$ cat src/rtl/dp_group_feeder.sv
// Operand sequencer for one dot-product group: buffers a tile of A/B
// vectors, streams one beat per cycle on start, drains, then pulses done.
module dp_group_feeder #(
  parameter int N_UNIT     = 4,
  parameter int N_MUL      = 4,
  parameter int DW_MUL     = 8,
  parameter int DW_UNIT_IN = DW_MUL * N_MUL,
  parameter int DEPTH      = 16,
  parameter int AW         = 4,
  parameter int DRAIN_CYC  = 3
) (
  input  logic                         clk,
  input  logic                         reset,
  input  logic                         wr_en,
  input  logic [AW-1:0]                wr_addr,
  input  logic [DW_UNIT_IN-1:0]        wr_a,
  input  logic [N_UNIT*DW_UNIT_IN-1:0] wr_b,
  input  logic                         start,
  input  logic [AW:0]                  len,
  input  logic                         hold,
  output logic                         busy,
  output logic                         done,
  output logic                         enable,
  output logic [DW_UNIT_IN-1:0]        out_a,
  output logic [N_UNIT*DW_UNIT_IN-1:0] out_b,
  output logic [1:0]                   out_valid
);

  localparam int BW = N_UNIT * DW_UNIT_IN;
  localparam int CW = $clog2(DRAIN_CYC + 1);

  typedef enum logic [1:0] {
    S_IDLE,
    S_STREAM,
    S_DRAIN,
    S_DONE
  } state_e;

  state_e state_q, state_d;

  logic [DW_UNIT_IN-1:0] mem_a [DEPTH];
  logic [BW-1:0]         mem_b [DEPTH];

  logic [AW-1:0]         ptr_q, ptr_d;
  logic [AW-1:0]         last_q, last_d;
  logic [CW-1:0]         cnt_q, cnt_d;
  logic [DW_UNIT_IN-1:0] stg_a_q, stg_a_d;
  logic [BW-1:0]         stg_b_q, stg_b_d;

  logic                  busy_q, busy_d;
  logic                  done_q, done_d;
  logic                  enable_q, enable_d;
  logic [DW_UNIT_IN-1:0] out_a_q, out_a_d;
  logic [BW-1:0]         out_b_q, out_b_d;
  logic [1:0]            out_valid_q, out_valid_d;

  logic [AW:0]           len_eff;
  logic [AW-1:0]         nxt_ptr;
  logic                  is_last;

  always_ff @(posedge clk) begin
    if (wr_en && state_q == S_IDLE) begin
      mem_a[wr_addr] <= wr_a;
      mem_b[wr_addr] <= wr_b;
    end
  end

  assign len_eff = (len > (AW+1)'(DEPTH)) ? (AW+1)'(DEPTH) : len;
  assign nxt_ptr = ptr_q + 1'b1;
  assign is_last = (ptr_q == last_q);

  // Staging holds the entry for the next beat; loading entry 0 at start
  // is what makes a same-cycle write to entry 0 invisible to beat 0.
  always_comb begin
    state_d     = state_q;
    ptr_d       = ptr_q;
    last_d      = last_q;
    cnt_d       = cnt_q;
    stg_a_d     = stg_a_q;
    stg_b_d     = stg_b_q;
    done_d      = 1'b0;
    enable_d    = 1'b0;
    out_valid_d = 2'b00;
    out_a_d     = out_a_q;
    out_b_d     = out_b_q;
    unique case (state_q)
      S_IDLE: begin
        cnt_d = '0;
        if (start) begin
          if (len_eff == '0) begin
            state_d = S_DONE;
          end else begin
            state_d = S_STREAM;
            ptr_d   = '0;
            last_d  = AW'(len_eff - 1'b1);
            stg_a_d = mem_a[0];
            stg_b_d = mem_b[0];
          end
        end
      end
      S_STREAM: begin
        if (!hold) begin
          out_a_d     = stg_a_q;
          out_b_d     = stg_b_q;
          out_valid_d = {is_last, 1'b1};
          enable_d    = 1'b1;
          ptr_d       = nxt_ptr;
          stg_a_d     = mem_a[nxt_ptr];
          stg_b_d     = mem_b[nxt_ptr];
          if (is_last) begin
            state_d = S_DRAIN;
            cnt_d   = '0;
          end
        end
      end
      S_DRAIN: begin
        enable_d = 1'b1;
        cnt_d    = cnt_q + 1'b1;
        if (cnt_q == CW'(DRAIN_CYC - 1)) state_d = S_DONE;
      end
      S_DONE: begin
        done_d  = 1'b1;
        state_d = S_IDLE;
      end
      default: state_d = S_IDLE;
    endcase
    busy_d = (state_d != S_IDLE) || (state_q == S_DONE);
  end

  always_ff @(posedge clk) begin
    if (reset) begin
      state_q     <= S_IDLE;
      ptr_q       <= '0;
      last_q      <= '0;
      cnt_q       <= '0;
      stg_a_q     <= '0;
      stg_b_q     <= '0;
      busy_q      <= 1'b0;
      done_q      <= 1'b0;
      enable_q    <= 1'b0;
      out_a_q     <= '0;
      out_b_q     <= '0;
      out_valid_q <= 2'b00;
    end else begin
      state_q     <= state_d;
      ptr_q       <= ptr_d;
      last_q      <= last_d;
      cnt_q       <= cnt_d;
      stg_a_q     <= stg_a_d;
      stg_b_q     <= stg_b_d;
      busy_q      <= busy_d;
      done_q      <= done_d;
      enable_q    <= enable_d;
      out_a_q     <= out_a_d;
      out_b_q     <= out_b_d;
      out_valid_q <= out_valid_d;
    end
  end

  assign busy      = busy_q;
  assign done      = done_q;
  assign enable    = enable_q;
  assign out_a     = out_a_q;
  assign out_b     = out_b_q;
  assign out_valid = out_valid_q;

endmodule

$ cat config.mk
export PLATFORM = ihp-sg13g2
export DESIGN_NAME = dp_group_feeder
export DESIGN_NICKNAME = d
export VERILOG_FILES = /design/src/rtl/dp_group_feeder.sv
export SDC_FILE = /design/constraint.sdc
export NUM_CORES = 2
export LEC_CHECK = 0
export CAP_MARGIN = 0
export CORE_ASPECT_RATIO = 0.9
export CORE_MARGIN = 35
export CORE_UTILIZATION = 45
export CTS_CLUSTER_DIAMETER = 150
export CTS_CLUSTER_SIZE = 7
export DETAILED_ROUTE_END_ITERATION = 10
export DONT_BUFFER_PORTS = 1
export PLACE_DENSITY = 0.72
export SETUP_SLACK_MARGIN = 0.1
export SYNTH_ARGS = -nofsm -noshare
export SYNTH_HDL_FRONTEND = slang
export SYNTH_SLANG_ARGS = --single-unit
$ cat constraint.sdc
create_clock -name clk -period 3.35 [get_ports clk]
set_input_delay 0.1675 -clock clk [delete_from_list [all_inputs] [get_ports clk]]
set_output_delay 0.1675 -clock clk [all_outputs]
set_load 0.005 [all_outputs]
* Yosys cells after proc, flatten, opt, wreduce, memory -nomap -nowiden
Memory sizes are Yosys's and may differ from the RTL's.
Index checks and enable logic that the tools add are counted.
** Operators by class
- Add/subtract/negate cells :: 3
- $mul :: 0
- Div/mod/pow operators :: 0
- $lt $le $gt $ge :: 1
- Equal/unequal tests :: 9
- Shift-type cells :: 0
- Multiplexer cells :: 28
- Bitwise gates (word level) :: 3
- Reductions and logical operators :: 13
** Operators with widths (count)
- 2-to-1 mux 128 bit :: 3
- one-hot mux 128 bit (2 select lines) :: 1
- 2-to-1 mux 32 bit :: 3
- one-hot mux 32 bit (2 select lines) :: 1
- 2-to-1 mux 2 bit :: 7
- 2-to-1 mux 4 bit :: 3
- != test 2 bit, second input constant :: 4
- one-hot mux 2 bit (4 select lines) :: 1
- one-hot mux 4 bit (2 select lines) :: 1
- equality test 2 bit, second input constant :: 3
- one-hot mux 2 bit (3 select lines) :: 1
- AND reduction 3 bit :: 2
- > comparator 5 bit, second input constant :: 1
- logical NOT 5 bit :: 1
- 2-to-1 mux 1 bit :: 5
- 2-to-1 mux 5 bit :: 1
- adder 4 x 1 -> 4 bit, second input constant :: 1
- equality test 4 bit :: 1
- AND reduction 4 bit :: 1
- nonzero test 2 bit :: 2
- subtractor 4 x 1 -> 4 bit, second input constant :: 1
- inverter 1 bit :: 3
- nonzero test 3 bit :: 1
- OR reduction 3 bit :: 1
- other kinds (8) :: 8
** Word-level totals
- Flip-flop bits (word level) :: 337
- Bits in latches :: 0
- Memory bits (writable) :: 2560
- Bits in read-only memories :: 0
- Input port bits :: 174
- Memories :: 2
** Memories
- mem_b :: words 16, bits a word 128, read ports 2, clocked after memory_dff 0, wr ports 1, RTL line 42 : logic [BW-1:0] mem_b [DEPTH];
- mem_a :: words 16, bits a word 32, read ports 2, clocked after memory_dff 0, wr ports 1, RTL line 41 : logic [DW_UNIT_IN-1:0] mem_a [DEPTH];

* Logic depth before layout (Yosys ltp)
- Word-level depth :: 8
- Depth in mapped cells :: 11

* Least setup slack after synthesis
No wires, ideal clock.
- Path kind :: reg-to-reg
- From :: register ptr_q[0]
- To :: register stg_b_q[125]
- Data arrival time :: 1.171 ns
- Setup slack :: 2.054 ns
- Stages on the path, launching flop included :: 9
- Buffers on the path :: 4
- Path through :: dfrbpq_1 buf_16 buf_8 buf_2 buf_2 mux4_1 mux2_2 nand3_1 nand3_1
** Between the ends
- Cells in the longest elaborated chain, start to end :: 4
** Ends and longest elaborated chain
- from (decl) :: RTL line 44 : logic [AW-1:0] ptr_q, ptr_d;
- from (signal assigned) :: RTL line 146 : ptr_q <= ptr_d;
- adder 4 x 1 -> 4 bit :: RTL line 69 : assign nxt_ptr = ptr_q + 1'b1;
- memory read (16 x 128 bit)
- 2-to-1 mux 128 bit :: RTL line 102 : if (!hold) begin
- one-hot mux 128 bit (2 select lines) :: RTL line 86 : unique case (state_q)
- to (signal assigned) :: RTL line 150 : stg_b_q <= stg_b_d;
- to (decl) :: RTL line 48 : logic [BW-1:0] stg_b_q, stg_b_d;
Every way passes these cells. The select of a mux whose other input is x is not followed.
A chain may end at the register's enable or synchronous reset.

* Final worst setup path
- From :: register state_q[0]
- To :: register out_a_q[17] (netlist: out_a[17])
** Between the ends
- Cells in the longest elaborated chain, start to end :: 2
** Ends and longest elaborated chain
- from (decl) :: RTL line 39 : state_e state_q, state_d;
- from (signal assigned) :: RTL line 145 : state_q <= state_d;
- equality test 2 x 1 -> 1 bit :: RTL line 86
- AND reduction 2 bit (no line)
- to (signal assigned) :: RTL line 154 : out_a_q <= out_a_d;
- to (decl) :: RTL line 53 : logic [DW_UNIT_IN-1:0] out_a_q, out_a_d;
Every way passes these cells.

==> results by group <==
Floorplanning
  – Tap Cells: 0
  – Die Y: just under 800 microns
  – Die area: 659000 sq um
  – Initial Util: 0.453
  – I/O Pins: 339
  – Core footprint: 547000 sq um
  – DIE WIDTH: 852 microns
  – Std cell rows: between 150 and 200

Detailed routing
  – DR DRC count: 0
  – Drt wl/cell: approximately 39 microns
  – Post-route antenna net violation count: 0
  – Initial drt markers: between 3000 and 4000
  – Total number of vias: ~80000
  – DR vias/cell: a little over 6
  – DR pass1 iterations: 5
  – Total routed wirelength: 515000 microns

Logic synthesis
  – Compound-cell area share of the yosys netlist: 0.0170
  – Simple-gate area share of the yosys netlist: 0.0514
  – Synth Register Bits: roughly 2900
  – Top cell type's share of synthesized area: 0.573
  – Cell variety after synth: 38
  – Area leader, netlist: dfrbpq_1
  – Synthesized area per cell: roughly 27 sq um
  – Sequential-to-total area share from yosys stat: 0.573
  – Post-synthesis xor/xnor area fraction: 0.000527
  – Post-synthesis mux area share: 0.298
  – Cells after synthesis: roughly 9100
  – Largest family of logic cells by synthesized area: multiplexers
  – Ys flop type: dfrbpq_1
  – Mapped cell area: 248000 sq um
  – Ys Warns: 1
  – Area contributors post-synth: dfrbpq_1 (57%), mux2_1 (20%), mux4_1 (9.5%)

Worst setup path
  – Reg2Reg Depth: 9
  – Required time of the critical path: between 3 and 4 ns
  – Critical path type: reg -> reg
  – Critical Path Start Type: flip-flop
  – CP arrival: roughly 3.1 ns
  – Worst-path maximum fanout: 8
  – CP endpoint kind: flip-flop

Hold path
  – Hold Crit Depth: 1
  – Hold Crit Class: in -> reg

Clock tree
  – CTS tree: done
  – Clk sink count: slightly below 3000
  – CTS max path bufs: 4
  – CTS Buf Count: between 400 and 500
  – Root buffer cell: buf_16
  – Worst skew pair latency: 0.48 ns
  – CTS H-tree lvls: 6
  – Clock slew at reported path FFs: ~0.020 ns

STA
  – Final period util: 0.817
  – Final Setup Violations: 0
  – Fin. max-slew vios: 0
  – Endpoints failing hold: approximately 80
  – Final Critical Period: about 2.7 ns
  – Total Neg Setup Slack: 0 ns
  – Worst-Margin Slew: around 1.1 ns
  – RSZ-0062 raised after global routing: false
  – Worst Hold Slack: -0.0988 ns
  – Fmax: approximately 0.37 GHz
  – Final Skew: between 0.015 and 0.02 ns
  – Max-slew headroom: 0.551
  – Max-fanout violation count: 0

Finish
  – Final #Nets: between 10000 and 15000
  – Area added between synthesis and finish: 17.7%
  – Fin util: 0.533
  – Final Cell Area: roughly 290000 sq um
  – Area of the multi-input gates: just over 90000 sq um
  – Share of layout cells above drive strength 1: 0.0541
  – FF/Latch Area: 142000 sq um
  – Fillers: between 20000 and 30000

Place
  – Routability cong.: around 0.49
  – DP HPWL: about 370000 microns
  – Dpl cell area: 262000 sq um
  – Port Buffers: 0

GRT
  – Global Route Metal2 Usage: 0.221
  – Busiest grt layer: Metal2
  – First-pass GRT wire length: between 700000 and 800000 microns
  – GRT Residual Overflow: 0
  – Routing usage on Metal4: 0.00205
  – Total Routing Usage GR: 0.0942
  – Metal3 GRT Util: 0.159
  – Pin count of the biggest net entering global routing: between 90 and 100
  – Vias in the first global route: roughly 87000
  – Initial antenna violation count: 50

Power and ir drop
  – LEAKAGE: 18200 nW
  – Worst IR Drop VDD: between 8 and 9 mV
  – Pwr Density: 362 nW/um^2

Status
  – Failing checks: negative hold slack
  – Status: finished with violations

Flow run
  – Max Cap Viol: 0
-- metal layers --
| layer | up-vias | routed length [microns] |
|---|---|---|
| Metal5 | - | 686 |
| Metal4 | 82 | 10700 |
| Metal3 | 1332 | 234000 |
| Metal2 | 38500 | 269000 |
| Metal1 | 41300 | - |
-- flip-flops by register name, indices dropped and copies added, names as in the netlist --
name,count
busy,1
cnt_q,2
done,1
enable,1
last_q,4
mem_a,512
mem_b,2048
out_a,32
out_b,128
out_valid,2
ptr_q,4
state_q,2
stg_a_q,32
stg_b_q,128
-- synthesized netlist by cell type (141+ instances only) --
cell	count
dfrbpq_1	2897
mux2_1	2760
mux4_1	618
nand2_1	483
buf_1	394
nand3_1	306
buf_8	297
nand3b_1	297
buf_2	202
a21oi_1	175
nand4_1	151
a21o_1	141
-- cells by family (layout without fill, tap and decap cells) --
group,after synthesis,after routing
mux,3384,3384
flops,2897,2897
simple gates,1353,1353
buf+inv,1066,2133
compound gates,388,388
xor+xnor,9,9
other cells,1,2903
-- worst paths after layout --
path	start	endpoint	slack, ns
worst min-delay path	reset	ptr_q[0]$_SDFFE_PP0P_	-0.1
worst max register to register	state_q[0]$_SDFF_PP0_	out_a[17]$_SDFFE_PP0P_	0.61
worst min register to register	stg_b_q[65]$_SDFFE_PP0P_	out_b[65]$_SDFFE_PP0P_	0.30
worst max-delay path	state_q[0]$_SDFF_PP0_	out_a[17]$_SDFFE_PP0P_	0.61
-- layout make-up --
class,instances,area share
Antenna cell,6,0.000112
Clock buffer,525,0.0817
Multi-Input combinational cell,5134,0.312
Tie cell,2897,0.0721
Inverter,20,0.000373
Timing Repair Buffer,1585,0.0474
Clock inverter,3,0.0000933
Sequential cell,2897,0.487
-- stage by stage --
step / std cells / hold WS (ns) / setup slack [ns] / power, W
after detailed placement: 12000 / 0.297 / 0.503 / 0.0714
after floorplan: 12000 / 0.273 / 2.05 / 0.0689
final: 13100 / -0.0988 / 0.612 / 0.106
after CTS: 12700 / 0.0165 / 0.493 / 0.105
after global routing: 13100 / 0.0382 / 0.303 / 0.108
after global placement: 12000 / 0.292 / 0.538 / 0.0707
-- power by group --
part / switching, W / internal [W]
combinational: 0.00370 / 0.00671
clock: 0.0111 / 0.0227
sequential: 0.00329 / 0.0581
total: 0.0181 / 0.0876
-- critical path: stages (launching register included) --
cell and delay, ns:
dfrbpq_1 0.23, buf_1 0.17, nand2b_1 0.32, nor2_1 0.69
buf_4 0.32, buf_1 0.24, buf_1 0.23, buf_1 0.20
nand2_1 0.11, a21oi_1 0.08
-- cell usage in the layout, fill, tap and decap left out, types with 5 or more instances in the layout --
master | Yosys | layout
mux2_2 | 6 | 6
dfrbpq_1 | 2897 | 2897
o21ai_1 | 37 | 37
a21o_1 | 141 | 141
buf_4 | 121 | 26
mux2_1 | 2760 | 2760
nand3_1 | 306 | 306
buf_8 | 297 | 16
a21o_2 | 7 | 7
nand2_2 | 9 | 9
tiehi | 1 | 2897
nand3b_1 | 297 | 297
a21oi_1 | 175 | 175
mux4_1 | 618 | 618
a221oi_1 | 26 | 26
dlygate4sd3_1 | 0 | 185
nand2b_1 | 10 | 10
and2_1 | 5 | 5
antennanp | 0 | 6
nand2_1 | 483 | 483
nor2_1 | 50 | 50
nand4_1 | 151 | 151
buf_1 | 394 | 1250
buf_16 | 31 | 525
buf_2 | 202 | 108
inv_1 | 20 | 21
nor2b_1 | 10 | 10
nor3_1 | 19 | 19
xor2_1 | 5 | 5
-- timing repair --
action,4_1_cts,5_1_grt
endpoints found under the hold margin,2666,0
resized for setup,0,0
setup buffers,0,0
hold buffers,185,0
setup endpoints to repair,0,0
Note: power is estimated with default switching activity, not from simulation.
